--- src/rtl/wm8731_avalon_slave_if.sv ---
// wm8731_avalon_slave_if: Avalon-MM slave port bundle for the WM8731 register block.
// The master modport is the bus side (CPU / interconnect); the slave modport is the
// register block side.

interface wm8731_avalon_slave_if;
  logic        slave_read;
  logic        slave_write;
  logic        slave_chipselect;
  logic        slave_beginbursttransfer;
  logic [2:0]  slave_address;
  logic [31:0] slave_writedata;
  logic [7:0]  slave_burstcount;
  logic [31:0] slave_readdata;
  logic        slave_waitrequest;
  logic        slave_irq;

  modport master (
    output slave_read,
    output slave_write,
    output slave_chipselect,
    output slave_beginbursttransfer,
    output slave_address,
    output slave_writedata,
    output slave_burstcount,
    input  slave_readdata,
    input  slave_waitrequest,
    input  slave_irq
  );

  modport slave (
    input  slave_read,
    input  slave_write,
    input  slave_chipselect,
    input  slave_beginbursttransfer,
    input  slave_address,
    input  slave_writedata,
    input  slave_burstcount,
    output slave_readdata,
    output slave_waitrequest,
    output slave_irq
  );
endinterface

--- src/rtl/wm8731_avalon_slave.sv ---
// wm8731_avalon_slave: Avalon-MM register slave for a WM8731 codec front end.
// Registers: 0 I2C_DATA_AUDIO, 1 DAC_AUDIO (DAC FIFO push), 2 ADC_AUDIO (ADC FIFO pop),
// 3 STATUS, 4 IRQ_EN. Single clock, synchronous active-high Reset.
// Define WM8731_ADC_PATH_EN to build the ADC capture path (ADC FIFO, ADC_AUDIO,
// burst reads, adc_overflow, IRQ_EN[0]); without it the ADC inputs are ignored.
// Reads: the read data is captured when the request is taken in IDLE, so it is
// already valid in RD_WAIT, the cycle in which waitrequest drops and the transfer
// completes. Writes complete in the first cycle when the target is ready.

module wm8731_avalon_slave #(
  parameter int FIFO_DEPTH = 4
) (
  input  logic                 Clk,
  input  logic                 Reset,
  wm8731_avalon_slave_if.slave avs,
  output logic                 i2c_start,
  output logic [23:0]          i2c_packet,
  input  logic                 i2c_busy,
  input  logic                 i2c_ack_err,
  output logic [31:0]          dac_data,
  output logic                 dac_valid,
  input  logic                 dac_ready,
  input  logic [31:0]          adc_data,
  input  logic                 adc_valid
);

  localparam int PTR_W = $clog2(FIFO_DEPTH);
  localparam int CNT_W = $clog2(FIFO_DEPTH + 1);
  localparam logic [CNT_W-1:0] CNT_FULL = CNT_W'(FIFO_DEPTH);
  localparam logic [CNT_W-1:0] CNT_ZERO = {CNT_W{1'b0}};

  localparam logic [2:0] ADDR_I2C    = 3'h0;
  localparam logic [2:0] ADDR_DAC    = 3'h1;
  localparam logic [2:0] ADDR_ADC    = 3'h2;
  localparam logic [2:0] ADDR_STATUS = 3'h3;
  localparam logic [2:0] ADDR_IRQ_EN = 3'h4;

  typedef enum logic [2:0] {
    IDLE     = 3'd0,
    RD_WAIT  = 3'd1,
    RD_DONE  = 3'd2,
    WR_STALL = 3'd3,
    BURST    = 3'd4
  } state_t;

  state_t      state_r, state_s;
  logic        cs_rd_s, cs_wr_s;
  logic [2:0]  addr_s;
  logic        wr_ready_s, waitreq_s;
  logic        wr_accept_s, rd_capture_s, burst_start_s, burst_capture_s, beat_done_s;
  logic [31:0] read_mux_s, status_s, readdata_r;

  logic [31:0] i2c_data_r;
  logic [23:0] i2c_packet_r;
  logic        i2c_start_r;
  logic [2:0]  irq_en_r;
  logic        ack_err_r, irq_r;
  logic        status_wr_s;

  logic [31:0]      dac_mem_r [FIFO_DEPTH];
  logic [PTR_W-1:0] dac_wr_ptr_r, dac_rd_ptr_r;
  logic [CNT_W-1:0] dac_count_r;
  logic             dac_full_s, dac_empty_s, dac_push_s, dac_pop_s;

  // ADC-side view shared by the FSM, status and IRQ logic in both builds
  logic        adc_empty_s, adc_ovf_s, adc_irq_s;
  logic [31:0] adc_head_s;
  logic        burst_req_s, rd_block_s, beat_valid_s, last_beat_s;

  assign cs_rd_s     = avs.slave_chipselect & avs.slave_read;
  assign cs_wr_s     = avs.slave_chipselect & avs.slave_write;
  assign addr_s      = avs.slave_address;
  assign status_wr_s = wr_accept_s & (addr_s == ADDR_STATUS);

  assign dac_full_s  = (dac_count_r == CNT_FULL);
  assign dac_empty_s = (dac_count_r == CNT_ZERO);
  assign dac_valid   = ~dac_empty_s;
  assign dac_data    = dac_mem_r[dac_rd_ptr_r];
  assign dac_pop_s   = dac_valid & dac_ready;
  assign dac_push_s  = wr_accept_s & (addr_s == ADDR_DAC);

`ifdef WM8731_ADC_PATH_EN
  logic [31:0]      adc_mem_r [FIFO_DEPTH];
  logic [PTR_W-1:0] adc_wr_ptr_r, adc_rd_ptr_r;
  logic [CNT_W-1:0] adc_count_r;
  logic             adc_full_s, adc_push_s, adc_pop_s, adc_ovf_r;
  logic [7:0]       beats_r;
  logic             beat_valid_r;

  assign adc_full_s   = (adc_count_r == CNT_FULL);
  assign adc_empty_s  = (adc_count_r == CNT_ZERO);
  assign adc_head_s   = adc_mem_r[adc_rd_ptr_r];
  assign adc_push_s   = adc_valid & ~adc_full_s;
  assign adc_pop_s    = (rd_capture_s & (addr_s == ADDR_ADC)) | burst_capture_s;
  assign adc_ovf_s    = adc_ovf_r;
  assign adc_irq_s    = irq_en_r[0] & ~adc_empty_s;
  assign burst_req_s  = avs.slave_beginbursttransfer & (addr_s == ADDR_ADC);
  assign rd_block_s   = (addr_s == ADDR_ADC) & adc_empty_s;
  assign beat_valid_s = beat_valid_r;
  assign last_beat_s  = (beats_r == 8'd1);

  // ADC FIFO: push incoming samples unless full, pop on completed ADC reads/beats
  always_ff @(posedge Clk) begin
    if (Reset) begin
      adc_wr_ptr_r <= {PTR_W{1'b0}};
      adc_rd_ptr_r <= {PTR_W{1'b0}};
      adc_count_r  <= CNT_ZERO;
      for (int i = 0; i < FIFO_DEPTH; i++) adc_mem_r[i] <= 32'h0;
    end else begin
      if (adc_push_s) begin
        adc_mem_r[adc_wr_ptr_r] <= adc_data;
        adc_wr_ptr_r            <= adc_wr_ptr_r + PTR_W'(1);
      end
      if (adc_pop_s) adc_rd_ptr_r <= adc_rd_ptr_r + PTR_W'(1);
      case ({adc_push_s, adc_pop_s})
        2'b10:   adc_count_r <= adc_count_r + CNT_W'(1);
        2'b01:   adc_count_r <= adc_count_r - CNT_W'(1);
        default: adc_count_r <= adc_count_r;
      endcase
    end
  end

  // Sticky overflow flag: a sample dropped on a full FIFO wins over a same-cycle clear
  always_ff @(posedge Clk) begin
    if (Reset) adc_ovf_r <= 1'b0;
    else       adc_ovf_r <= (adc_valid & adc_full_s) |
                            (adc_ovf_r & ~(status_wr_s & avs.slave_writedata[5]));
  end

  // Burst bookkeeping: remaining beats and whether the current beat's data is loaded
  always_ff @(posedge Clk) begin
    if (Reset) begin
      beats_r      <= 8'd0;
      beat_valid_r <= 1'b0;
    end else if (burst_start_s) begin
      beats_r      <= (avs.slave_burstcount == 8'd0) ? 8'd1 : avs.slave_burstcount;
      beat_valid_r <= 1'b0;
    end else if (burst_capture_s) begin
      beat_valid_r <= 1'b1;
    end else if (beat_done_s) begin
      beats_r      <= beats_r - 8'd1;
      beat_valid_r <= 1'b0;
    end else begin
      beats_r      <= beats_r;
      beat_valid_r <= beat_valid_r;
    end
  end
`else
  assign adc_empty_s  = 1'b1;
  assign adc_ovf_s    = 1'b0;
  assign adc_irq_s    = 1'b0;
  assign adc_head_s   = 32'h0;
  assign burst_req_s  = 1'b0;
  assign rd_block_s   = 1'b0;
  assign beat_valid_s = 1'b0;
  assign last_beat_s  = 1'b0;

  logic unused_adc_s;
  assign unused_adc_s = ^{adc_data, adc_valid, avs.slave_beginbursttransfer,
                          avs.slave_burstcount, burst_capture_s, beat_done_s};
`endif

  // Write readiness of the addressed target
  always_comb begin
    wr_ready_s = 1'b1;
    case (addr_s)
      ADDR_I2C: wr_ready_s = ~i2c_busy;
      ADDR_DAC: wr_ready_s = ~dac_full_s | dac_pop_s;
      default:  wr_ready_s = 1'b1;
    endcase
  end

  // FSM next state, waitrequest and transfer strobes
  always_comb begin
    state_s         = state_r;
    waitreq_s       = 1'b0;
    wr_accept_s     = 1'b0;
    rd_capture_s    = 1'b0;
    burst_start_s   = 1'b0;
    burst_capture_s = 1'b0;
    beat_done_s     = 1'b0;
    case (state_r)
      IDLE: begin
        if (cs_rd_s) begin
          waitreq_s = 1'b1;
          if (burst_req_s) begin
            burst_start_s = 1'b1;
            state_s       = BURST;
          end else if (rd_block_s) begin
            state_s = IDLE;
          end else begin
            rd_capture_s = 1'b1;
            state_s      = RD_WAIT;
          end
        end else if (cs_wr_s) begin
          if (wr_ready_s) begin
            wr_accept_s = 1'b1;
          end else begin
            waitreq_s = 1'b1;
            state_s   = WR_STALL;
          end
        end else begin
          state_s = IDLE;
        end
      end
      RD_WAIT: state_s = RD_DONE;
      RD_DONE: state_s = IDLE;
      WR_STALL: begin
        if (cs_wr_s) begin
          if (wr_ready_s) begin
            wr_accept_s = 1'b1;
            state_s     = IDLE;
          end else begin
            waitreq_s = 1'b1;
          end
        end else begin
          state_s = IDLE;
        end
      end
      BURST: begin
        if (!beat_valid_s) begin
          waitreq_s = 1'b1;
          if (!adc_empty_s) burst_capture_s = 1'b1;
          else              burst_capture_s = 1'b0;
        end else begin
          beat_done_s = 1'b1;
          if (last_beat_s) state_s = IDLE;
          else             state_s = BURST;
        end
      end
      default: state_s = IDLE;
    endcase
  end

  // FSM state register
  always_ff @(posedge Clk) begin
    if (Reset) state_r <= IDLE;
    else       state_r <= state_s;
  end

  // STATUS word assembled from live flags
  assign status_s = {26'h0, adc_ovf_s, adc_empty_s, dac_empty_s, dac_full_s, ack_err_r, i2c_busy};

  // Register read multiplexer
  always_comb begin
    read_mux_s = 32'h0;
    case (addr_s)
      ADDR_I2C:    read_mux_s = i2c_data_r;
      ADDR_ADC:    read_mux_s = adc_head_s;
      ADDR_STATUS: read_mux_s = status_s;
      ADDR_IRQ_EN: read_mux_s = {29'h0, irq_en_r};
      default:     read_mux_s = 32'h0;
    endcase
  end

  // Read data register, loaded when a single read or burst beat is taken
  always_ff @(posedge Clk) begin
    if (Reset)                readdata_r <= 32'h0;
    else if (rd_capture_s)    readdata_r <= read_mux_s;
    else if (burst_capture_s) readdata_r <= adc_head_s;
    else                      readdata_r <= readdata_r;
  end

  // I2C data register, packet and one-cycle start pulse on an accepted write
  always_ff @(posedge Clk) begin
    if (Reset) begin
      i2c_data_r   <= 32'h0;
      i2c_packet_r <= 24'h0;
      i2c_start_r  <= 1'b0;
    end else if (wr_accept_s && addr_s == ADDR_I2C) begin
      i2c_data_r   <= avs.slave_writedata;
      i2c_packet_r <= avs.slave_writedata[23:0];
      i2c_start_r  <= 1'b1;
    end else begin
      i2c_start_r  <= 1'b0;
    end
  end

  // IRQ enable register and sticky ack error (a same-cycle set beats the clear)
  always_ff @(posedge Clk) begin
    if (Reset) begin
      irq_en_r  <= 3'h0;
      ack_err_r <= 1'b0;
    end else begin
      if (wr_accept_s && addr_s == ADDR_IRQ_EN) irq_en_r <= avs.slave_writedata[2:0];
      ack_err_r <= i2c_ack_err | (ack_err_r & ~(status_wr_s & avs.slave_writedata[1]));
    end
  end

  // Registered interrupt request
  always_ff @(posedge Clk) begin
    if (Reset) irq_r <= 1'b0;
    else       irq_r <= adc_irq_s | (irq_en_r[1] & dac_empty_s) | (irq_en_r[2] & ack_err_r);
  end

  // DAC FIFO: push on accepted DAC_AUDIO writes, pop on dac_valid & dac_ready
  always_ff @(posedge Clk) begin
    if (Reset) begin
      dac_wr_ptr_r <= {PTR_W{1'b0}};
      dac_rd_ptr_r <= {PTR_W{1'b0}};
      dac_count_r  <= CNT_ZERO;
      for (int i = 0; i < FIFO_DEPTH; i++) dac_mem_r[i] <= 32'h0;
    end else begin
      if (dac_push_s) begin
        dac_mem_r[dac_wr_ptr_r] <= avs.slave_writedata;
        dac_wr_ptr_r            <= dac_wr_ptr_r + PTR_W'(1);
      end
      if (dac_pop_s) dac_rd_ptr_r <= dac_rd_ptr_r + PTR_W'(1);
      case ({dac_push_s, dac_pop_s})
        2'b10:   dac_count_r <= dac_count_r + CNT_W'(1);
        2'b01:   dac_count_r <= dac_count_r - CNT_W'(1);
        default: dac_count_r <= dac_count_r;
      endcase
    end
  end

  assign avs.slave_readdata    = readdata_r;
  assign avs.slave_waitrequest = waitreq_s & ~Reset;
  assign avs.slave_irq         = irq_r;
  assign i2c_start             = i2c_start_r;
  assign i2c_packet            = i2c_packet_r;

endmodule

--- src/flat_wrapper.sv ---
// flat-port wrapper written by rule: the top's interface ports become plain ports
module wm8731_avalon_slave_flat 
#(
  parameter int FIFO_DEPTH = 4
)
  (Clk, Reset, i2c_start, i2c_packet, i2c_busy, i2c_ack_err, dac_data, dac_valid, dac_ready, adc_data, adc_valid, avs_slave_read, avs_slave_write, avs_slave_chipselect, avs_slave_beginbursttransfer, avs_slave_address, avs_slave_writedata, avs_slave_burstcount, avs_slave_readdata, avs_slave_waitrequest, avs_slave_irq);
  wm8731_avalon_slave_if avs_i ();
  input  logic Clk;
  input  logic Reset;
  output logic i2c_start;
  output logic [23:0] i2c_packet;
  input  logic i2c_busy;
  input  logic i2c_ack_err;
  output logic [31:0] dac_data;
  output logic dac_valid;
  input  logic dac_ready;
  input  logic [31:0] adc_data;
  input  logic adc_valid;
  input wire logic [$bits(avs_i.slave_read)-1:0] avs_slave_read;
  input wire logic [$bits(avs_i.slave_write)-1:0] avs_slave_write;
  input wire logic [$bits(avs_i.slave_chipselect)-1:0] avs_slave_chipselect;
  input wire logic [$bits(avs_i.slave_beginbursttransfer)-1:0] avs_slave_beginbursttransfer;
  input wire logic [$bits(avs_i.slave_address)-1:0] avs_slave_address;
  input wire logic [$bits(avs_i.slave_writedata)-1:0] avs_slave_writedata;
  input wire logic [$bits(avs_i.slave_burstcount)-1:0] avs_slave_burstcount;
  output wire logic [$bits(avs_i.slave_readdata)-1:0] avs_slave_readdata;
  output wire logic [$bits(avs_i.slave_waitrequest)-1:0] avs_slave_waitrequest;
  output wire logic [$bits(avs_i.slave_irq)-1:0] avs_slave_irq;
  assign avs_i.slave_read = avs_slave_read;
  assign avs_i.slave_write = avs_slave_write;
  assign avs_i.slave_chipselect = avs_slave_chipselect;
  assign avs_i.slave_beginbursttransfer = avs_slave_beginbursttransfer;
  assign avs_i.slave_address = avs_slave_address;
  assign avs_i.slave_writedata = avs_slave_writedata;
  assign avs_i.slave_burstcount = avs_slave_burstcount;
  assign avs_slave_readdata = avs_i.slave_readdata;
  assign avs_slave_waitrequest = avs_i.slave_waitrequest;
  assign avs_slave_irq = avs_i.slave_irq;
  wm8731_avalon_slave #(.FIFO_DEPTH(FIFO_DEPTH)) u_core (.Clk(Clk), .Reset(Reset), .avs(avs_i), .i2c_start(i2c_start), .i2c_packet(i2c_packet), .i2c_busy(i2c_busy), .i2c_ack_err(i2c_ack_err), .dac_data(dac_data), .dac_valid(dac_valid), .dac_ready(dac_ready), .adc_data(adc_data), .adc_valid(adc_valid));
endmodule
--- config.mk ---
export PLATFORM = ihp-sg13g2
export DESIGN_NAME = wm8731_avalon_slave_flat
export DESIGN_NICKNAME = d
export VERILOG_FILES = /design/src/rtl/wm8731_avalon_slave_if.sv /design/src/rtl/wm8731_avalon_slave.sv /design/src/flat_wrapper.sv
export SDC_FILE = /design/constraint.sdc
export NUM_CORES = 1
export LEC_CHECK = 0
export BUFFER_PORTS_ARGS = -buffer_cell sg13g2_buf_2
export CAP_MARGIN = 20
export CORE_ASPECT_RATIO = 0.6
export CORE_MARGIN = 17
export CORE_UTILIZATION = 35
export DETAILED_ROUTE_END_ITERATION = 10
export GPL_ROUTABILITY_DRIVEN = 1
export PLACE_DENSITY = 0.63
export SLEW_MARGIN = 10
export SYNTH_ARGS = -nofsm -noshare
export SYNTH_HDL_FRONTEND = slang
export SYNTH_SLANG_ARGS = --single-unit
--- constraint.sdc ---
create_clock -name Clk -period 2.16 [get_ports Clk]
set_input_delay 0.216 -clock Clk [delete_from_list [all_inputs] [get_ports Clk]]
set_output_delay 0.216 -clock Clk [all_outputs]
set_load 0.01 [all_outputs]
==> results.ini, run 1 <==
[floorplan]
core_area_um2=51200
die_h_um=211
rows=46
die_w_um=329
nWellTaps=0
io_pins=177
dieArea_um2=69500
start_util_pct=35.7

[min_path]
min_path_type=input pin to flip-flop

[placed_design]
gp_congestion=0.489
io_buffers=134
hpwl_um=29900
place_inst=1353
place_area_um2=20900

[global_routing]
grt_pass1_wl_um=59400
gr-total-overflow=0
antenna_found_initial=0
grt_util_all_layers_pct=7.26
grt_pass1_vias=8291
grt_max_degree=9

[yosys]
ys_ff_latch=209
synth-seq-area-share_pct=56.0
synth_top_area_share_pct=56.0
ys_top_cells_by_area=dfrbpq_1 56%, nand2_1 11%, a21oi_1 7.2%
synth_area_um2=18300
ys_warn_count=1
yosysTopAreaCell=dfrbpq_1
synth.distinct_cells=35
synth_most_common_cell=nand2_1
synthFlopType=dfrbpq_1
avgSynthCellArea_um2=18.1
synthCells=1011
synth_common_cells=270 x nand2_1, 209 x dfrbpq_1, 146 x a21oi_1

[clock_network]
ctsHoldBuffers=0
cts_sinks=209
insertion_delay_ns=0.25
clk_pin_slew_ns=0.03
cts_inserted_buffers=32
cts.path.max_buffers=3
cts_resized=0
cts_setup_buffers=0
clock-root-buffer=buf_16
h-tree-depth=2
cts_tree=built

[drt]
dr.pass1.iters=4
wl_metal2_um=20000
detail_route.vias_per_cell=5.53
num_vias=7669
wl_metal3_um=18500
wl_per_cell_um=28.0
drtIter0Drc=312
drcViolationCount=0
ant_nets=0
drt_wl_total_um=38800
wl_metal4_um=250

[worst_setup_path]
path_class=flip-flop to flip-flop
path_max_fanout=8
startpoint_type=flip-flop
endpoint_kind=flip-flop
crit_arrival_ns=1.84
cp.required_ns=2.28

[power]
pwr_density_cell_nw_per_um2=399
leakage_uw=1.91
ir_worst_vdd_uv=11300

[timing]
rsz0062_at_grt=false
fin_tns_setup_ns=0
drv_slew=0
hold_ws_ns=0.151
max_slew.worst_pin.slew_ns=0.606
fin_crit_sh_pct=79.9
final-setup-viol-count=0
maxSlewHeadroom_pct=75.8
hold_viol=0
max_freq_mhz=579
drv_fanout=0
finalClockSkew_ns=0.00508
finalCriticalPeriod_ns=1.73

[run_status]
status=finished, final reports clean

[finish]
fin_area_um2=22400
finalNetCount=1472
final-instance-count-excl-fill=1388
drive_gt1_share_pct=18.8
syn_to_final_growth_pct=22.6
fin_util_pct=43.8
antenna_cells=0

[flow_run]
cap_violations=0

## per-stage QoR
stage | setup slack [ns] | total power (µW)
finish | 0.434 | 8960
global route | 0.274 | 9180
CTS | 0.447 | 9010
detailed placement | 0.410 | 5540
global placement | 0.423 | 5540
floorplan | 0.902 | 5450
## placed cells by master (no fill, tap or decap), types with 29 or more instances in the layout
cell type / netlist / final
a21oi_1: 146 / 146
a21oi_2: 29 / 29
a22oi_1: 31 / 31
buf_1: 79 / 89
buf_16: 0 / 34
buf_2: 18 / 149
dfrbpq_1: 209 / 209
mux4_1: 32 / 32
nand2_1: 270 / 270
nand2_2: 29 / 29
nand2b_1: 38 / 38
nor2_1: 40 / 40
tiehi: 1 / 209
## final cells by class
class / instances / area [µm²]
clock inverter: 1 / 5.44
multi-input combinational: 683 / 6960
fill: 3070 / 28800
sequential: 209 / 10200
inverter: 6 / 32.7
timing repair buffer: 246 / 2130
clock buffer: 34 / 1540
tie: 209 / 1520
## cells by family after synthesis
logic type	share of synthesized area [%]
AOI/OAI and AO/OA	11.9
xor gates and xnor gates	0.397
buffers and inverters	5.94
muxes	6.67
other	0.0397
and+or+nand+nor	19.1
DFF	56.0
## routing by layer
metal   vias to the layer above  track usage (%)  part of all wire [%]
Metal3                       54             12.6                    48
Metal5                        -                0                     0
Metal2                     3498             16.8                    52
Metal4                        0                0                  0.64
Metal1                     4117                -                     -
## power by group
| part | switching (µW) | internal [µW] |
|---|---|---|
| sequential | 6.43 | 5260 |
| combinational | 171 | 65.5 |
| clock | 1160 | 2290 |
## flip-flops by register name (all words and copies together) (netlist names), named ones only
name                       count
u_core.i2c_packet             23
u_core.i2c_data_r              9
u_core.dac_rd_ptr_r            2
u_core.dac_mem_r             128
u_core.avs.slave_readdata     32
u_core.dac_wr_ptr_r            2
u_core.irq_en_r                3
u_core.state_r                 2
u_core.i2c_start               1
u_core.ack_err_r               1
u_core.dac_count_r             3
u_core.avs.slave_irq           1
## worst max-delay path, cell delays in order (launching register included)
cell      delay (ns)
dfrbpq_1        0.26
nor2_2          0.12
and2_1          0.16
nor4_1          0.43
buf_2           0.25
buf_1           0.20
nand2b_1        0.11
a21oi_1         0.07
## worst paths after layout
path	slack [ns]	depth (start not counted)	to	startpoint
worst max-delay path	0.43	7	u_core.dac_mem_r[2][3]	u_core.dac_count_r[0]
worst min-delay path	0.15	3	u_core.ack_err_r	i2c_ack_err
worst max register to register	0.43	7	u_core.dac_mem_r[2][3]	u_core.dac_count_r[0]
worst min register to register	0.29	2	u_core.i2c_data_r[31]	u_core.i2c_data_r[31]
(Power assumes the default switching activity.)
==> inputs of run 2 (changes only) <==
Clock period 2.16 ns to 1.8 ns, I/O delays scaled along.
==> results.ini, run 2 (same netlist as run 1, synthesis figures left out) <==
[run_status]
status=finished, final reports clean

[floorplan]
nWellTaps=0  ; unchanged
rows=46  ; unchanged
start_util_pct=35.7  ; unchanged
die_h_um=211  ; unchanged
dieArea_um2=69500  ; unchanged
die_w_um=329  ; unchanged
core_area_um2=51200  ; unchanged
io_pins=177  ; unchanged

[clock_network]
clock-root-buffer=buf_16
cts_resized=0  ; unchanged
cts_setup_buffers=0  ; unchanged
ctsHoldBuffers=0  ; unchanged
clk_pin_slew_ns=0.02  ; about the same
cts.path.max_buffers=3  ; unchanged
cts_sinks=209  ; unchanged
insertion_delay_ns=0.25  ; about the same
h-tree-depth=2  ; unchanged
cts_inserted_buffers=32  ; unchanged
cts_tree=built

[min_path]
hold_start=i2c_ack_err
min_path_type=input pin to flip-flop

[finish]
largest_reg_flops=128  ; unchanged
regArea_um2=10200  ; unchanged
final_common_cell=nand2_1
multi_input_area_um2=6960  ; unchanged
fin_area_um2=22600  ; +0.74%
finalNetCount=1485  ; +0.88%
n_fill_cell=3054  ; -0.52%
drive_gt1_share_pct=18.6  ; -0.17 points
syn_to_final_growth_pct=23.5
layout_common_cells=270 x nand2_1, 209 x dfrbpq_1, 209 x tiehi, 146 x a21oi_1, 144 x buf_2
antenna_cells=0  ; unchanged
max_flop_register=u_core.dac_mem_r
fin_util_pct=44.1  ; +0.33 points

[timing]
fin_crit_sh_pct=87.7
hold_viol=0  ; unchanged
max_freq_mhz=634
drv_slew=0  ; unchanged
maxSlewHeadroom_pct=82.1  ; +6.3 points
final-setup-viol-count=0  ; unchanged
max_slew.worst_pin.slew_ns=0.448  ; -0.158 ns
rsz0062_at_grt=false
drv_fanout=0  ; unchanged
finalCriticalPeriod_ns=1.58
fin_tns_setup_ns=0  ; unchanged
worst_slack_ns=0.222  ; -0.212 ns
finalClockSkew_ns=0.00474  ; -0.000341 ns

[power]
ir_worst_vdd_uv=7190  ; -36%
pwr_density_cell_nw_per_um2=478  ; +20%
leakage_uw=1.90  ; -0.28%

[drt]
num_vias=7711  ; +0.55%
wl_metal4_um=450  ; +80%
detail_route.vias_per_cell=5.50  ; -0.39%
wl_per_cell_um=28.0  ; +0.29%
drtIter0Drc=303  ; -2.9%
dr.pass1.iters=5  ; +1
highest_layer=Metal5
drcViolationCount=0  ; unchanged
wl_metal2_um=20800  ; +3.8%
drt_wl_total_um=39300  ; +1.2%
wl_metal3_um=18000  ; -2.8%
ant_nets=0  ; unchanged

[placed_design]
io_buffers=134  ; unchanged
place_area_um2=21000  ; +0.80%
pre_cts_ws_ns=0.208  ; -0.202 ns
gp_congestion=0.488  ; -0.33%
hpwl_um=30300  ; +1.3%

[worst_setup_path]
startpoint_type=flip-flop
regToRegEndpoint=u_core.dac_mem_r[0][23]
crit_arrival_ns=1.40  ; -0.44 ns
crit_end=dac_data[4]
r2r_cells=6  ; -1
cp.required_ns=1.62  ; -0.66 ns
endpoint_kind=primary output
path_max_fanout=8  ; unchanged
reg2reg_slack_ns=0.31  ; -0.12 ns
reg2reg_from=u_core.dac_count_r[2]
path_class=flip-flop to primary output

[global_routing]
gr-total-overflow=0  ; unchanged
antenna_found_initial=0  ; unchanged
grt_max_degree=9  ; unchanged
grt_pass1_wl_um=60300  ; +1.4%
grt_pass1_vias=8281  ; -0.12%
grt_util_all_layers_pct=7.33  ; +0.073 points

[flow_run]
cap_violations=0  ; unchanged

==> run 2: cell count changes in the layout (fill, tap and decap cells not counted), sizes merged <==
cell and change:
buf +13
==> run 2: worst max-delay path, stage by stage, from the launching register on <==
cell	delay, ns
dfrbpq_1	0.46
buf_4	0.30
mux4_1	0.29
buf_2	0.10
==> run 2: metrics by stage <==
step	std cells	hold slack [ns]	power, µW
final	1401	0.112	10800
after global placement	1366	0.282	6650
after detailed placement	1366	0.287	6660
after global routing	1401	0.0869	11000
after floorplan	1219	0.273	6540
after CTS	1401	0.0856	10800
==> run 2: power by group <==
| group | switching, µW | internal (µW) |
|---|---|---|
| sequential | 7.93 | 6310 |
| combinational | 207 | 80.8 |
| clock | 1430 | 2750 |
==> run 2: worst min path at each step <==
stage                                   end  slack, ns  cells after the start
floorplan           u_core.dac_mem_r[1][31]       0.27                      2
global placement    u_core.dac_mem_r[0][14]       0.28                      2
detailed placement  u_core.dac_mem_r[0][28]       0.29                      2
CTS                        u_core.ack_err_r       0.09                      3
global route               u_core.ack_err_r       0.09                      3
finish                     u_core.ack_err_r       0.11                      3
==> run 2: per-layer routing <==
layer	track usage (%)	up-vias
Metal2	17.4	3482
Metal1	-	4142
Metal4	0	2
Metal3	12.4	85
Metal5	0	-
==> run 2: area by class of cell <==
cell class | instances | area share [%]
timing repair buffer | 259 | 10.2
multi-input combinational | 683 | 30.8
sequential | 209 | 45.3
clock inverter | 1 | 0.0241
inverter | 6 | 0.145
tie | 209 | 6.71
clock buffer | 34 | 6.83
==> inputs of run 3 (changes only) <==
Settings changed: PLACE_DENSITY 0.63 to 0.65.
Clock period 1.8 ns to 1.42 ns, I/O delays scaled along.
==> results.ini, run 3 (same netlist as run 1, synthesis figures left out) <==
[run_status]
status=finished, final reports clean

[power]
seqPwrFrac_pct=58.6  ; about the same
pwr-share-comb_pct=2.8  ; about the same
p_switching_uw=2080  ; +26%
pwr_density_cell_nw_per_um2=597  ; +25%
p_int_uw=11600  ; +27%
switching_share_pct=15.2  ; -0.066 points
ir_worst_vdd_uv=6180  ; -14%
leakage_uw=1.89  ; -0.76%
clockPowerShare_pct=38.6  ; about the same

[min_path]
min_path_type=input pin to flip-flop

[clock_network]
cts_tree=built
clock-root-buffer=buf_16
clk_pin_slew_ns=0.03  ; about the same
insertion_delay_ns=0.25  ; about the same
cts_inserted_buffers=32  ; unchanged
h-tree-depth=2  ; unchanged
cts.path.max_buffers=3  ; unchanged
ctsHoldBuffers=0  ; unchanged
cts_sinks=209  ; unchanged

[finish]
largest_reg_flops=128  ; unchanged
antenna_cells=0  ; unchanged
final_common_cell=nand2_1
fin_util_pct=44.7  ; +0.63 points
finalNetCount=1496  ; +0.74%
drive_gt1_share_pct=21.0  ; +2.3 points
layout_common_cells=270 x nand2_1, 209 x tiehi, 208 x dfrbpq_1, 165 x buf_2, 145 x a21oi_1
max_flop_register=u_core.dac_mem_r
n_fill_cell=3062  ; +0.26%
syn_to_final_growth_pct=25.3

[worst_setup_path]
path_class=flip-flop to primary output
crit_arrival_ns=1.17  ; -0.23 ns
path_cells=nor2_2 -> buf_1 -> nand3_1 -> a21oi_2 -> o21ai_1 -> a21oi_1 -> buf_2
critPathBufInv=2  ; unchanged
cp.required_ns=1.28  ; -0.34 ns
max_stage_delay_ns=0.21  ; -0.25 ns
slowest_stage=dfrbpq_1
crit_family=compound AO/OA/AOI/OAI gates
reg2reg_slack_ns=0.11  ; -0.20 ns
startpoint_type=flip-flop
path_max_fanout=5  ; -3
endpoint_kind=primary output

[drt]
num_vias=7799  ; +1.1%
drtIter0Drc=294  ; -3.0%
ant_nets=0  ; unchanged
dr.pass1.iters=4  ; -1
wl_metal4_um=310  ; -31%
detail_route.vias_per_cell=5.52  ; +0.35%
wl_metal3_um=18800  ; +4.5%
wl_per_cell_um=28.2  ; +0.41%
wl_metal2_um=20600  ; -0.78%
highest_layer=Metal4
drcViolationCount=0  ; unchanged
drt_wl_total_um=39700  ; +1.2%

[floorplan]
die_h_um=211  ; unchanged
start_util_pct=35.7  ; unchanged
io_pins=177  ; unchanged
core_area_um2=51200  ; unchanged
dieArea_um2=69500  ; unchanged
rows=46  ; unchanged
die_w_um=329  ; unchanged
nWellTaps=0  ; unchanged

[timing]
maxSlewHeadroom_pct=89.6  ; +7.5 points
fin_crit_sh_pct=92.7
hold_viol=0  ; unchanged
drv_fanout=0  ; unchanged
max_freq_mhz=760
drv_slew=0  ; unchanged
finalCriticalPeriod_ns=1.32
finalClockSkew_ns=0.00526  ; +0.000523 ns
final-setup-viol-count=0  ; unchanged
max_slew.worst_pin.slew_ns=0.260  ; -0.188 ns
worst_slack_ns=0.103  ; -0.118 ns

[global_routing]
antenna_found_initial=0  ; unchanged
grt_pass1_wl_um=60700  ; +0.73%
grt_pass1_vias=8392  ; +1.3%
grt_util_all_layers_pct=7.44  ; +0.11 points
gr-total-overflow=0  ; unchanged
grt_max_degree=9  ; unchanged

[placed_design]
pre_cts_ws_ns=0.0267  ; -0.182 ns
hpwl_um=30800  ; +1.8%
gp_congestion=0.495  ; +1.6%
io_buffers=134  ; unchanged

[flow_run]
cap_violations=0  ; unchanged

==> run 3: routing by layer <==
layer | global-route usage, % | up-vias
Metal4 | 0 | 0
Metal1 | - | 4160
Metal3 | 12.9 | 51
Metal2 | 17.2 | 3588
Metal5 | 0 | -
==> run 3: final timing paths <==
check	startpoint	to	cells after the start
worst max-delay path	u_core.dac_count_r[1]	avs_slave_waitrequest	7
worst max register to register	u_core.state_r[0]	u_core.dac_mem_r[2][9]	8
worst min-delay path	i2c_ack_err	u_core.ack_err_r	3
worst min register to register	u_core.dac_mem_r[0][21]	u_core.dac_mem_r[0][21]	2
==> run 3: area by class of cell <==
type / instances / area, µm² / share of cell area (%)
tie cells: 209 / 1520 / 6.62
multi-input cells: 683 / 6960 / 30.4
inverters: 6 / 32.7 / 0.143
clock inverters: 1 / 5.44 / 0.0238
repair buffers: 270 / 2620 / 11.4
clock buffers: 34 / 1540 / 6.73
flip-flops and latches: 209 / 10200 / 44.7
==> run 3: power by group through the flow <==
stage	clock (µW)	sequential [µW]	combinational [µW]
global route	5570	8010	423
floorplan	0	8080	210
CTS	5360	8010	365
detailed placement	0	8080	364
global placement	0	8080	362
finish	5280	8010	378
==> run 3: timing repair <==
item / in CTS / in global routing
resized for setup: 1 / 8
pin swaps: 0 / 2
setup buffers: 0 / 2
setup endpoints to repair: 14 / 52
==> run 3: through the flow <==
step                instance area (µm²)  hold WS [ns]  power, µW  cells   TNS, ns
detailed placement                21300         0.287       8440   1375         0
floorplan                         19800         0.245       8290   1219         0
CTS                               22900        0.0394      13700   1410         0
global placement                  21300         0.281       8440   1375         0
finish                            22900        0.0649      13700   1412         0
global route                      22900        0.0435      14000   1412  -0.00289
==> run 3: tightest hold or removal path, delay by kind of cell <==
kind	cells	cell delay, ns
compound gates	1	0.05
buf+inv	2	0.09
